===== src/rtl/instruction_fetch_stage.sv =====
// instruction_fetch_stage
//   Front of the pipeline. Holds the program counter, presents it to the
//   combinational instruction memory, picks the next PC and captures the
//   fetched word into the IF/ID register.
//
// Ports
//   Clk, Reset            rising-edge clock, synchronous active-high reset
//   Stall                 hold PC and IF/ID
//   BranchTaken/Target    redirect to branch target (lower priority than Jump)
//   Jump/JumpTarget       redirect to jump target (j, jal, jr)
//   ImemAddress           byte address to instruction memory (= PC)
//   ImemInstruction       word returned for ImemAddress
//   PC                    current program counter
//   IF_ID_Instruction     registered fetched word
//   IF_ID_PCPlus4         registered PC+4 of that word
//   IF_ID_Valid           1 = real instruction, 0 = bubble
module instruction_fetch_stage #(
   parameter logic [31:0] PC_RESET = 32'h0000_0000,
   parameter logic [31:0] NOP_WORD = 32'h0000_0000
) (
   input  logic        Clk,
   input  logic        Reset,
   input  logic        Stall,
   input  logic        BranchTaken,
   input  logic [31:0] BranchTarget,
   input  logic        Jump,
   input  logic [31:0] JumpTarget,
   output logic [31:0] ImemAddress,
   input  logic [31:0] ImemInstruction,
   output logic [31:0] PC,
   output logic [31:0] IF_ID_Instruction,
   output logic [31:0] IF_ID_PCPlus4,
   output logic        IF_ID_Valid
);

   localparam logic [31:0] ALIGN_MASK = 32'hFFFF_FFFC;

   // RUN advances the PC; HOLD keeps everything. Decoded per cycle from the
   // inputs, never stored.
   typedef enum logic {MODE_RUN, MODE_HOLD} mode_e;
   mode_e mode;

   logic [31:0] pc_q, pc_d;
   logic [31:0] instr_q, instr_d;
   logic [31:0] pcp4_q, pcp4_d;
   logic        valid_q, valid_d;
   logic [31:0] pc_plus4;

   assign pc_plus4 = pc_q + 32'd4;   // wraps modulo 2^32

   always_comb begin
      mode    = MODE_RUN;
      pc_d    = pc_q;
      instr_d = instr_q;
      pcp4_d  = pcp4_q;
      valid_d = valid_q;
      if (Jump) begin
         // Jump wins over a simultaneous branch; wrong-path word is dropped.
         pc_d    = JumpTarget & ALIGN_MASK;
         instr_d = NOP_WORD;
         pcp4_d  = 32'd0;
         valid_d = 1'b0;
      end else if (BranchTaken) begin
         pc_d    = BranchTarget & ALIGN_MASK;
         instr_d = NOP_WORD;
         pcp4_d  = 32'd0;
         valid_d = 1'b0;
      end else if (Stall) begin
         mode = MODE_HOLD;
      end
      if (!Jump && !BranchTaken && mode == MODE_RUN) begin
         pc_d    = pc_plus4;
         instr_d = ImemInstruction;
         pcp4_d  = pc_plus4;
         valid_d = 1'b1;
      end
   end

   always_ff @(posedge Clk) begin
      if (Reset) begin
         pc_q    <= PC_RESET;
         instr_q <= NOP_WORD;
         pcp4_q  <= 32'd0;
         valid_q <= 1'b0;
      end else begin
         pc_q    <= pc_d;
         instr_q <= instr_d;
         pcp4_q  <= pcp4_d;
         valid_q <= valid_d;
      end
   end

   assign ImemAddress       = pc_q;
   assign PC                = pc_q;
   assign IF_ID_Instruction = instr_q;
   assign IF_ID_PCPlus4     = pcp4_q;
   assign IF_ID_Valid       = valid_q;

endmodule


===== config.mk =====
export PLATFORM = asap7
export DESIGN_NAME = instruction_fetch_stage
export DESIGN_NICKNAME = d
export VERILOG_FILES = /design/src/rtl/instruction_fetch_stage.sv
export SDC_FILE = /design/constraint.sdc
export NUM_CORES = 1
export LEC_CHECK = 0
export BUFFER_PORTS_ARGS = -buffer_cell BUFx2_ASAP7_75t_R
export CAP_MARGIN = 30
export CELL_PAD_IN_SITES_DETAIL_PLACEMENT = 0
export CELL_PAD_IN_SITES_GLOBAL_PLACEMENT = 1
export CORE_UTILIZATION = 41
export CORNER = TC
export CTS_CLUSTER_DIAMETER = 15
export CTS_CLUSTER_SIZE = 20
export DETAILED_ROUTE_END_ITERATION = 10
export PLACE_DENSITY = 0.91
export SYNTH_ARGS = -nofsm -noshare
export SYNTH_HDL_FRONTEND = slang
export SYNTH_SLANG_ARGS = --single-unit

===== constraint.sdc =====
# times in ps, capacitances in fF
create_clock -name Clk -period 610 [get_ports Clk]
set_clock_uncertainty 15 [all_clocks]
set_input_delay 0 -clock Clk [delete_from_list [all_inputs] [get_ports Clk]]
set_output_delay 0 -clock Clk [all_outputs]
set_load 3 [all_outputs]

==> impl.org, run 1 <==
** Status
- Status :: finished, final reports clean

** Synth
- In the post-synthesis netlist, the biggest area contributors are DFFHQNx1 35%, AND2x2 8.5%, AO21x1 8.5%.
- Post-synthesis instance area :: 76.9 um2
- Ys async rst share :: 0%
- Proportion of netlist area held by the largest area contributor :: 35.3%
- Sequential share of the synthesized area :: 35.3%
- For this run, the leading register cell type out of synthesis is DFFHQNx1.
- Average cell area after synthesis :: 0.116 um2
- Xor/xnor share of the synthesized area :: 1.04%
- Among all cell types in the netlist, the one instantiated most often is INVx1.
- Post-Syn Instances :: 663
- Adder-cell area share of the yosys netlist :: 0%
- Syn. warnings :: 1
- Cell type contributing the most total cell area after synthesis :: DFFHQNx1
- Post-synthesis simple-gate area fraction :: 22.5%
- The commonest cells after synthesis are 114 x INVx1, 93 x DFFHQNx1, 75 x AND2x2, 75 x AO21x1, 75 x BUFx2.
- By area, the combinational part of the netlist is dominated by compound AO/OA/AOI/OAI gates.
- Counting flops and latches in the post-synthesis netlist gives 93.
- Summing the areas of all compound-gate instances in the mapped netlist gives 27.1% of the synthesized area.
- Number of unique standard cell types used by synthesis :: 32

** Critical path
- Worst r2r dst :: ImemAddress[29]
- Critical path launch point type :: register
- Critical Path RT :: 651 ps
- In this run the worst path has a maximum fanout of 15.
- STA classifies the critical path endpoint as a register.
- STA puts the critical path data arrival time at 442 ps.
- Setup slack on the worst reg-to-reg path comes out at 209 ps.
- The worst register-to-register path has a depth of 6.
- Source of the worst register-to-register timing path :: ImemAddress[2]
- The critical path in this run is classified as reg -> reg.
- CP Launch Point :: ImemAddress[2]
- In this run the worst setup path terminates at ImemAddress[29].

** Worst hold path
- Cell count of the worst hold path :: 6
- In this run the worst hold path is classified as in -> reg.

** Floorplan
- In this run the horizontal extent of the chip is 15.7 um.
- Count of boundary I/O pins :: 230
- In this run the core area contains 50 standard-cell rows.
- The core region is 184 um2.
- For this configuration, the core starts out at a cell density of 41.7%.
- Die area :: 246 um2
- From bottom edge to top edge, the die measures 15.7 um.

** Pwr
- Dividing total power by cell area gives a power density of 4110 mW/mm2.
- Leakage power of the design :: 104 nW
- Peak supply drop :: 1480 uV

** Timing
- Counting I/O delays and the setup requirement, the final critical path takes 401 ps.
- Maximum achievable frequency :: 2.49 GHz
- Final count of hold timing violations :: 0
- The number of pins exceeding their max-slew limit in the final report came to 0.
- Setup repair after global routing missed its margin :: no
- Of the available clock period, the critical path in the final layout requires 65.8%.
- At the pin with the least slew margin, the transition time is 234 ps.
- Setup TNS :: 0 ps
- Final number of setup-violating endpoints :: 0
- Max-slew headroom at the worst pin :: 26.7%

** Finish
- Once layout is complete, the utilization of the core stands at 60.9%.
- Relative to the synthesized area, the layout overhead comes to 46.1%.
- In the final layout, the share of cells above drive strength 1 is 59.1%.
- The repair_antennas step left the layout with diodes totalling 0.
- Net count, final :: 1189

** Clock tree
- Clock Sinks :: 93
- Gates resized during post-CTS repair numbered 0.
- Insertion delay of the later-clocked pin in the worst-skew pair :: 67 ps
- H-tree levels :: 3
- Buffer type at the clock tree root :: BUFx4
- Number of buffers inserted during clock tree synthesis :: 9
- TritonCTS built the clock tree.
- For this design, the CTS-stage hold fixing added 188 buffers.
- Clock slew seen by the registers of the worst setup and hold paths :: 30 ps
- Clock Path Buffers :: 2
- After clock tree synthesis, the setup repair step added 0 buffers.

** Global route
- GRT Resource Usage Total :: 10.5%
- The first global-routing pass estimated 3.34 mm of wire.
- The total overflow left after global routing is 0.
- Entering global routing, the biggest net connects 51 pins.
- The number of global-route vias before repair came to 6994.

** Place
- The congestion estimate from routability-driven global placement came to 0.553.
- Final HPWL from detailed placement :: 1.42 mm
- In this run the tool buffered the top-level ports with 219 buffer cells.

** Routing
- Via count :: 7606
- The final layout contains routed wiring with a total length of 2.28 mm.
- For this block, the initial DRC count from the detailed router was 173.
- After detailed routing, the wire length on M2 is 799 um.
- Amount of wire on M3 after detailed routing :: 1.12 mm
- Antenna-violating nets left :: 0
- Dividing the detail-routed wire length by the instance count gives 1.91 um.
- Router iterations before antenna repair :: 4
- Via density per instance :: 6.38
- The routed design uses 247 um of M4 wire.
- DRC errors left :: 0

** Flow run
- The tool flagged a number of max-cap violations equal to 0.
## worst min path at each step
stage / start / endpoint / slack [ps]
2_1_floorplan: JumpTarget[20] / ImemAddress[20] / 5
3_3_place_gp: JumpTarget[18] / ImemAddress[18] / 24
3_5_place_dp: JumpTarget[20] / ImemAddress[20] / 24
4_1_cts: JumpTarget[6] / ImemAddress[6] / -41
5_1_grt: ImemInstruction[12] / IF_ID_Instruction[12] / 0.2
6_report: ImemInstruction[12] / IF_ID_Instruction[12] / 2
## metrics by stage
step	setup WS (ps)	hold WS [ps]	cells	cell area, um2	power, mW
final	209	1.73	1193	112	0.461
after global routing	198	0.207	1193	112	0.474
after CTS	214	-41.0	1115	107	0.451
after detailed placement	235	24.2	911	90.4	0.289
after global placement	235	24.0	911	90.4	0.289
after floorplan	273	5.18	668	77.1	0.266
## metal layers
metal  up-vias  GRT usage (%)  share of wire (%)
M1        3016              -                  -
M2        3969           21.8                 35
M3         494           21.7                 49
M4         125           4.44                 11
M5           2           3.33                4.8
M6           0              0                  0
M7           -              0                  0
## worst max-delay path, cell delays in order (launching register included)
cell and delay, ps:
DFFHQNx1 77, OR5x1 75, OR4x2 81, OR4x1 54
AO221x1 39, AOI221x1 17, BUFx2 26
## state kept, by name, summed over array words and instances (netlist names)
signal             count
IF_ID_Instruction     32
IF_ID_PCPlus4         30
ImemAddress           30
IF_ID_Valid            1
## cell families (layout without fill, tap and decap cells)
group | after synthesis | in the layout
buffers and inverters | 192 | 617
other | 1 | 6
and+or+nand+nor | 192 | 192
DFF | 93 | 93
xor gates and xnor gates | 5 | 5
AOI/OAI and AO/OA | 180 | 180
## power by group
part           switching [mW]  internal, mW
clock                  0.0666        0.0813
combinational          0.0552        0.0626
sequential            0.00834         0.187
total                   0.130         0.331
## cells in the final DEF (no fill, tap or decap), types with 3 or more instances in the layout
master    instances
BUFx2           485
INVx1           113
DFFHQNx1         93
AND2x2           75
AO21x1           75
OR3x1            47
OA21x2           26
NAND2x1          21
OA211x2          15
AOI211x1         14
AOI221x1         14
OR4x1            13
NOR2x1           10
OR2x2            10
AOI21x1          10
BUFx4             9
AO32x1            8
OAI21x1           8
AND3x1            6
TIELOx1           6
XNOR2x2           5
AO33x2            5
OR5x1             4
OR4x2             3
BUFx24            3
## area by class of cell
class,instances,area (um2)
Inverter,114,5.00
Multi-Input combinational cell,377,38.9
Clock inverter,3,0.292
Timing Repair Buffer,487,35.5
Tap cell,100,2.92
Fill cell,978,72.1
Clock buffer,13,2.35
Sequential cell,93,27.1
Tie cell,6,0.262
No activity file was read; power rests on OpenSTA's default activity.
==> run 2: changes to the inputs <==
--- a/config.mk
+++ b/config.mk
@@ -5,16 +5,17 @@
 export SDC_FILE = /design/constraint.sdc
 export NUM_CORES = 1
 export LEC_CHECK = 0
+export ABC_AREA = 1
 export BUFFER_PORTS_ARGS = -buffer_cell BUFx2_ASAP7_75t_R
 export CAP_MARGIN = 30
 export CELL_PAD_IN_SITES_DETAIL_PLACEMENT = 0
 export CELL_PAD_IN_SITES_GLOBAL_PLACEMENT = 1
-export CORE_UTILIZATION = 41
+export CORE_UTILIZATION = 34
 export CORNER = TC
 export CTS_CLUSTER_DIAMETER = 15
 export CTS_CLUSTER_SIZE = 20
 export DETAILED_ROUTE_END_ITERATION = 10
-export PLACE_DENSITY = 0.91
+export PLACE_DENSITY = 0.81
 export SYNTH_ARGS = -nofsm -noshare
 export SYNTH_HDL_FRONTEND = slang
 export SYNTH_SLANG_ARGS = --single-unit
==> constraint.sdc (replaced) <==
# times in ps, capacitances in fF
create_clock -name Clk -period 340 [get_ports Clk]
set_clock_uncertainty 15 [all_clocks]
set_input_delay 0 -clock Clk [delete_from_list [all_inputs] [get_ports Clk]]
set_output_delay 0 -clock Clk [all_outputs]
set_load 3 [all_outputs]
==> run 2 against run 1 <==
  * Sequential power increased by 80%
  * Die area up 23%
  * Clock-buffer cell count is 3 lower
  * Synthesized cell count increased by 6.9%
  * Via count rose by 1.9%
  * Critical path depth increased by 2
  * Global-route usage is 1.6 points lower
  * Register-to-register slack worse by 180 ps
  * Wire length is 3.5% higher
  * Utilization is 9.0 points lower
  * Total power increased by 67%
  * Flip-flop and latch count stayed put
==> impl.org, run 2 <==
** Status
- Status :: finished, final reports clean

** Critical path
- The critical path data required time is 381 ps (-269 ps).
- WS Path Type :: reg -> reg
- STA classifies the critical path startpoint as a register.
- The worst setup path is captured at a register.
- The data arrival time of the critical path was 357 ps (-85 ps).
- Largest fanout on the critical path :: 6 (-9)

** Clock tree
- Clock slew seen by the registers of the worst setup and hold paths :: 33 ps (+3 ps)
- Number of buffers inserted during clock tree synthesis :: 9 (unchanged)
- Clock tree from TritonCTS :: done
- The worst-skew pair later-pin latency is 68 ps (about the same).
- Buffer type at the clock tree root :: BUFx4
- # Post-CTS Setup Buffers :: 0 (unchanged)
- Clock Sinks :: 93 (unchanged)
- H-tree levels :: 3 (unchanged)
- Clock Path Buffers :: 2 (unchanged)

** Timing
- The maximum achievable frequency was 3.17 GHz (+27%).
- Transition time at the pin with the least slew margin :: 206 ps (-28.8 ps)
- Setup repair after global routing missed its margin :: no
- The worst-case headroom to the max-slew limit was 35.7% (+9.0 points).
- The final sum of negative setup slack is 0 ps (unchanged).
- Final count of hold timing violations :: 0 (unchanged)
- Fin crit share :: 92.8% (+27 points)
- Final number of setup-violating endpoints :: 0 (unchanged)
- The number of pins exceeding their max-slew limit in the final report is 0 (unchanged).
- Crit path time final :: 316 ps (-85.6 ps)

** Global route
- The residual overflow from global routing came to 0 (unchanged).
- The pin count of the biggest net entering global routing came to 80 (+57%).
- Vias in the first global route :: 7202 (+3.0%)
- Wire length of the first global-routing pass :: 3.47 mm (+3.7%)
- GRT Resource Usage Total :: 8.91% (-1.6 points)

** Synth
- Dominant cell by count in the synthesized netlist :: INVx1
- The synthesized design spends more area on one cell type than any other, namely DFFHQNx1.
- In the synthesized netlist the dominant register cell turns out to be DFFHQNx1.
- The mean post-synth cell area came to 0.114 um2 (-1.7%).
- The sequential area share after synthesis came to 33.6% (-1.7 points).
- The number of flip-flops and latches in the synthesized netlist is 93 (unchanged).
- Cell types with the largest area share after synthesis :: DFFHQNx1 34%, AOI21x1 11%, NAND2x1 11%
- The post-synthesis cell count was 709 (+6.9%).
- Ys async rst share :: 0% (unchanged)
- The synthesized area came to 80.8 um2 (+5.1%).
- After synthesis, the most frequently instantiated cells are 117 x INVx1, 98 x NAND2x1, 93 x DFFHQNx1, 78 x AOI21x1, 66 x BUFx2.
- The number of warning messages in the yosys log was 1 (unchanged).
- The fraction of post-synthesis cell area in the top cell type by area came to 33.6% (-1.7 points).
- The count of unique library cells instantiated by Yosys came to 25 (-22%).

** Finish
- Core occupancy in the finished layout :: 51.9% (-9.0 points)
- Flip-flop count of the largest register, all copies and words added :: 32 (unchanged)
- Net count, final :: 1295 (+8.9%)
- The total of fill cells in the finished design came to 1197 (+22%).
- Fin area :: 121 um2 (+7.5%)
- Signed area change from the synthesized netlist to the final layout :: 49.5%
- The number of standard cells in the final layout excluding fillers is 1311 (+9.9%).
- The share of cells above drive strength 1 was 51.6% (-7.5 points).
- Most common library cell in the layout ignoring fill and taps :: BUFx2
- Top library cells by usage in the layout, fill and taps aside :: 532 x BUFx2, 117 x INVx1, 98 x NAND2x1, 93 x DFFHQNx1, 78 x AOI21x1
- The number of antenna diodes is 0 (unchanged).
- Area occupied by registers :: 27.1 um2 (unchanged)
- The multi-input logic area was 42.7 um2 (+9.8%).

** Routing
- Detailed-route wire length :: 2.36 mm (+3.5%)
- The routed via count is 7748 (+1.9%).
- The first-pass iteration count of the detailed router came to 4 (unchanged).
- Wire length per cell after detailed routing :: 1.80 um (-5.8%)
- The count of antenna-violating nets left after detailed routing was 0 (unchanged).
- The detailed-route vias per instance came to 5.91 (-7.3%).
- The detailed router's first-iteration violation count came to 124 (-28%).
- The count of unresolved DRC violations after routing was 0 (unchanged).

** Floorplan
- The core footprint was 233 um2 (+26%).
- The cell row count is 56 (+12%).
- Die area :: 303 um2 (+23%)
- The effective utilization at floorplan came to 34.7% (-7.0 points).
- The number of I/O pins came to 230 (unchanged).
- The width of the die is 17.4 um (+11%).
- Die Height :: 17.4 um (+11%)

** Place
- The global placement routability congestion is 0.548 (-0.90%).
- IO Port Bufs :: 219 (unchanged)
- The cell count after placement was 981 (+7.7%).
- The placed cell area was 95.6 um2 (+5.8%).
- The half-perimeter wire length of the detailed placement result was 1.56 mm (+9.4%).

** Pwr
- The sequential share of power is 45.7% (+3.3 points).
- The share of power burned in combinational logic came to 28.9% (+3.3 points).
- The total net switching power is 253 uW (+94%).
- Leakage power of the design :: 108 nW (+3.8%)
- The switching share of power is 32.9% (+4.7 points).
- Internal power contribution :: 516 uW (+56%)
- The power density over the cells was 6360 mW/mm2 (+55%).
- The maximum vdd ir drop was 2230 uV (+51%).
- The power share of the clock group was 25.3% (-6.8 points).

** Flow run
- The number of max-cap violations is 0 (unchanged).

** Worst hold path
- Hold Crit Class :: in -> reg
## run 2: final timing paths
kind / to / from / cells after the start / slack (ps)
hold reg to reg: IF_ID_PCPlus4[15] / IF_ID_PCPlus4[15] / 3 / 54
setup reg to reg: ImemAddress[27] / ImemAddress[2] / 8 / 24
setup / recovery: ImemAddress[27] / ImemAddress[2] / 8 / 24
hold / removal: ImemAddress[31] / BranchTarget[31] / 7 / 2
## run 2: metrics by stage
step | setup WS, ps | power (mW) | hold WS (ps)
floorplan | 70.2 | 0.480 | 6.05
global placement | 44.4 | 0.523 | 25.0
detailed placement | 42.8 | 0.524 | 25.3
CTS | 24.9 | 0.744 | -44.9
global route | 14.3 | 0.792 | 1.60
finish | 24.4 | 0.769 | 1.60
## run 2: final cells by class
class	instances	area share [%]
clock buffers	10	0.857
clock inverters	6	0.724
inverters	119	4.33
multi-input cells	422	35.4
flip-flops and latches	93	22.5
well taps	112	2.70
tie cells	6	0.217
repair buffers	543	33.3
## run 2: what timing repair did
action,4_1_cts,5_1_grt
gates resized for setup,0,0
hold buffers,203,110
hold endpoints to repair,66,42
## run 2: metal layers
layer  global-route usage, %  vias up  wire [um]  share of wire, %
M1                         -     3179          -                 -
M2                      18.5     3966        852                36
M3                      17.6      487       1130                48
M4                      5.00      116        289                12
M5                      2.51        0         89               3.8
M6                         0        0          0                 0
M7                         0        -          0                 0
## run 2: worst max-delay path, stage by stage, from the launching register on
cell      delay (ps)
DFFHQNx1          75
NOR2x2            32
NAND2x2           25
NOR2x1            35
NAND2x1           43
OA21x2            33
NAND2x1           13
AOI21x1           13
BUFx2             18
## run 2: power groups by stage
| stage | clock, mW | combinational, mW | sequential [mW] |
|---|---|---|---|
| 2_1_floorplan | 0 | 0.117 | 0.363 |
| 3_3_place_gp | 0 | 0.158 | 0.365 |
| 3_5_place_dp | 0 | 0.158 | 0.366 |
| 4_1_cts | 0.198 | 0.195 | 0.352 |
| 5_1_grt | 0.206 | 0.233 | 0.353 |
| 6_report | 0.195 | 0.222 | 0.352 |
## run 2: logic make-up (layout without fill, tap and decap cells)
group,Yosys count,after routing,share of synthesized area (%)
other cells,1,6,0.0541
simple gates,219,219,24.4
flops,93,93,33.6
buf+inv,193,678,13.5
compound gates,203,203,28.5
==> run 3: changes to the inputs <==
--- a/config.mk
+++ b/config.mk
@@ -10,6 +10,7 @@
 export CAP_MARGIN = 30
 export CELL_PAD_IN_SITES_DETAIL_PLACEMENT = 0
 export CELL_PAD_IN_SITES_GLOBAL_PLACEMENT = 1
+export CORE_MARGIN = 0.75
 export CORE_UTILIZATION = 34
 export CORNER = TC
 export CTS_CLUSTER_DIAMETER = 15
==> run 3 against run 2 <==
  * Via count decreased by 0.79%
  * Fmax increased by 0.73%
  * Register-to-register slack gained 2 ps
  * Sequential power hardly changed
  * First-iteration DRC count decreased by 8.1%
  * Largest power group unchanged
  * Highest routed layer unchanged
==> impl.org, run 3 (synthesis gave the netlist of run 2 again) <==
** Finish
- The top cell types in the final layout, fill and taps aside, are 518 x BUFx2, 117 x INVx1, 98 x NAND2x1, 93 x DFFHQNx1, 78 x AOI21x1.
- Filler instances :: 1245 (+4.0%)
- Antenna Cells :: 0 (unchanged)
- Net count, final :: 1279 (-1.2%)
- From synthesis to final layout, the design area changed by 47.0%.
- The flip-flop count of the largest register after layout was 32 (unchanged).
- Fraction of final layout cells sized beyond drive strength 1 :: 50.9% (-0.74 points)
- Most common library cell in the layout ignoring fill and taps :: BUFx2

** Worst hold path
- Hold Startpoint :: ImemInstruction[11]
- Hold Crit Class :: in -> reg
- The path with the worst hold slack has its endpoint at IF_ID_Instruction[11].
- The cell depth of the worst hold path came to 6 (-1).

** Clock tree
- Buffer type at the clock tree root :: BUFx4
- Insertion delay of the later-clocked pin in the worst-skew pair :: 66 ps (-2 ps)
- H-tree levels :: 3 (unchanged)
- The clock sink total was 93 (unchanged).
- The clock transition at the registers of the reported paths came to 27 ps (-6 ps).
- Clock Path Buffers :: 2 (unchanged)
- # Post-CTS Setup Buffers :: 0 (unchanged)
- Clock tree from TritonCTS :: done
- The total clock buffers created by CTS was 9 (unchanged).

** Routing
- Via count :: 7687 (-0.79%)
- Detailed-route wire length :: 2.30 mm (-2.5%)
- Via density per instance :: 5.95 (+0.59%)
- Wire length per cell after detailed routing :: 1.78 um (-1.1%)
- The count of antenna-violating nets left after detailed routing came to 0 (unchanged).
- The first-pass iteration count of the detailed router is 4 (unchanged).
- The count of unresolved DRC violations after routing is 0 (unchanged).
- Detailed router's first-iteration violation count :: 114 (-8.1%)

** Timing
- Setup repair after global routing missed its margin :: no
- Final count of hold timing violations :: 0 (unchanged)
- The final sum of negative setup slack is 0 ps (unchanged).
- Crit path time final :: 313 ps (-2.29 ps)
- Fin crit share :: 92.2% (-0.67 points)
- The number of pins exceeding their max-slew limit in the final report came to 0 (unchanged).
- Maximum achievable frequency :: 3.19 GHz (+0.73%)
- The worst-case headroom to the max-slew limit is 32.8% (-2.9 points).
- Transition time at the pin with the least slew margin :: 215 ps (+9.29 ps)
- Final number of setup-violating endpoints :: 0 (unchanged)

** Floorplan
- Die Height :: 16.9 um (-2.9%)
- The core footprint came to 233 um2 (unchanged).
- The floorplan die area is 286 um2 (-5.7%).
- Horiz. Die Dim :: 16.9 um (-2.9%)
- The cell row count came to 56 (unchanged).
- Count of boundary I/O pins :: 230 (unchanged)
- Initial Utilization :: 34.7% (unchanged)

** Pwr
- Leakage power of the design :: 105 nW (-3.1%)
- The switching share of power came to 30.8% (-2.1 points).
- The sequential share of power is 47.2% (+1.5 points).
- The power share of the clock group is 23.4% (-1.9 points).
- Internal power contribution :: 516 uW (+0.12%)
- Share of power burned in combinational logic :: 29.4% (+0.5 points)
- The power density over the cells was 6280 mW/mm2 (-1.3%).
- Peak supply drop :: 2360 uV (+5.5%)
- The total power after layout was 746 uW (-3.0%).
- Switching pwr :: 229 uW (-9.3%)

** Global route
- Pin count of the biggest net entering global routing :: 59 (-26%)
- Vias in the first global route :: 7047 (-2.2%)
- The residual overflow from global routing came to 0 (unchanged).
- The global-route wire length before repair is 3.39 mm (-2.3%).
- GRT Resource Usage Total :: 9.29% (+0.38 points)

** Place
- The number of buffers added on ports was 219 (unchanged).
- The global placement routability congestion came to 0.556 (+1.5%).
- The half-perimeter wire length of the detailed placement result is 1.49 mm (-4.6%).

** Critical path
- The signal on the critical path passes through NOR2x2, NAND2x2, NOR2x1, NAND2x1, OA21x2, NAND2x1, AOI21x1, BUFx2.
- Grouping stages by cell kind, the critical path spends the most delay in simple AND/OR/NAND/NOR gates.
- Largest fanout on the critical path :: 6 (unchanged)
- Flop2flop setup slack :: 27 ps (+2 ps)
- Critical path launch point type :: register
- Worst r2r dst :: ImemAddress[27]
- Kind of end point of the critical path :: register
- The cell that appears most often on the critical path is NAND2x1.
- In this run the critical register-to-register path is launched from ImemAddress[2].
- Max stage delay cell, worst path :: DFFHQNx1
- The critical path in this run is classified as reg -> reg.
- The critical path data required time is 380 ps (-2 ps).
- Cell depth of the worst flop-to-flop path :: 8 (unchanged)
- Delay of the slowest cell on the worst path :: 74 ps (about the same)
- The buffers plus inverters on the worst setup path is 1 (unchanged).
- The data arrival time of the critical path is 353 ps (-4 ps).

** Flow run
- Max-capacitance violation count :: 0 (unchanged)

** Status
- The run finished with clean final reports.
run 3: through the flow:
step / hold WS (ps) / std cells / cell area, um2 / worst slack (ps) / util, %
after global routing: 0.197 / 1293 / 119 / 14.1 / 51.0
after CTS: -40.3 / 1197 / 112 / 29.8 / 48.0
after floorplan: 6.05 / 714 / 81.0 / 70.2 / -
after global placement: 24.9 / 981 / 95.6 / 46.8 / 41.1
final: 2.75 / 1293 / 119 / 26.7 / 51.0
after detailed placement: 25.3 / 981 / 95.6 / 45.6 / 41.1
run 3: timing repair:
action	in CTS	in global routing
hold endpoints to repair	73	46
hold buffers	202	96
resized for setup	0	0
run 3: cell type report:
class                      count  area (um2)  area share [%]
timing repair buffer         527        38.7            32.6
multi-input combinational    422        42.7            36.0
clock inverter                 1      0.0729          0.0614
sequential                    93        27.1            22.8
clock buffer                  13        1.34            1.13
tie                            6       0.262           0.221
tap                          112        3.27            2.75
inverter                     119        5.23            4.41
run 3: worst max path at each step:
stage / startpoint / end / depth (start not counted) / slack, ps
final: ImemAddress[2] / ImemAddress[27] / 8 / 27
after global routing: ImemAddress[2] / ImemAddress[11] / 8 / 14
after CTS: ImemAddress[2] / ImemAddress[25] / 8 / 30
after detailed placement: ImemAddress[2] / ImemAddress[27] / 7 / 46
after global placement: ImemAddress[2] / ImemAddress[27] / 7 / 47
after floorplan: ImemAddress[2] / IF_ID_PCPlus4[25] / 7 / 70
run 3: power by group through the flow:
stage,Sequential [mW],Combinational (mW),Clock [mW]
after floorplan,0.363,0.117,0
after global placement,0.366,0.157,0
after detailed placement,0.366,0.158,0
after CTS,0.352,0.196,0.176
after global routing,0.353,0.230,0.186
final,0.352,0.219,0.174
run 3: tightest hold or removal path, stage by stage:
cell    delay [ps]
BUFx2           15
BUFx2           17
BUFx2           17
AO22x1          18
BUFx2           17
AND2x2          17
run 3: metal layers:
layer / up-vias / routed length (um) / global-route usage, %
M1: 3145 / - / -
M2: 3966 / 844 / 19.4
M3: 473 / 1120 / 18.8
M4: 103 / 265 / 4.96
M5: 0 / 71 / 2.18
M6: 0 / 0 / 0
M7: - / 0 / 0
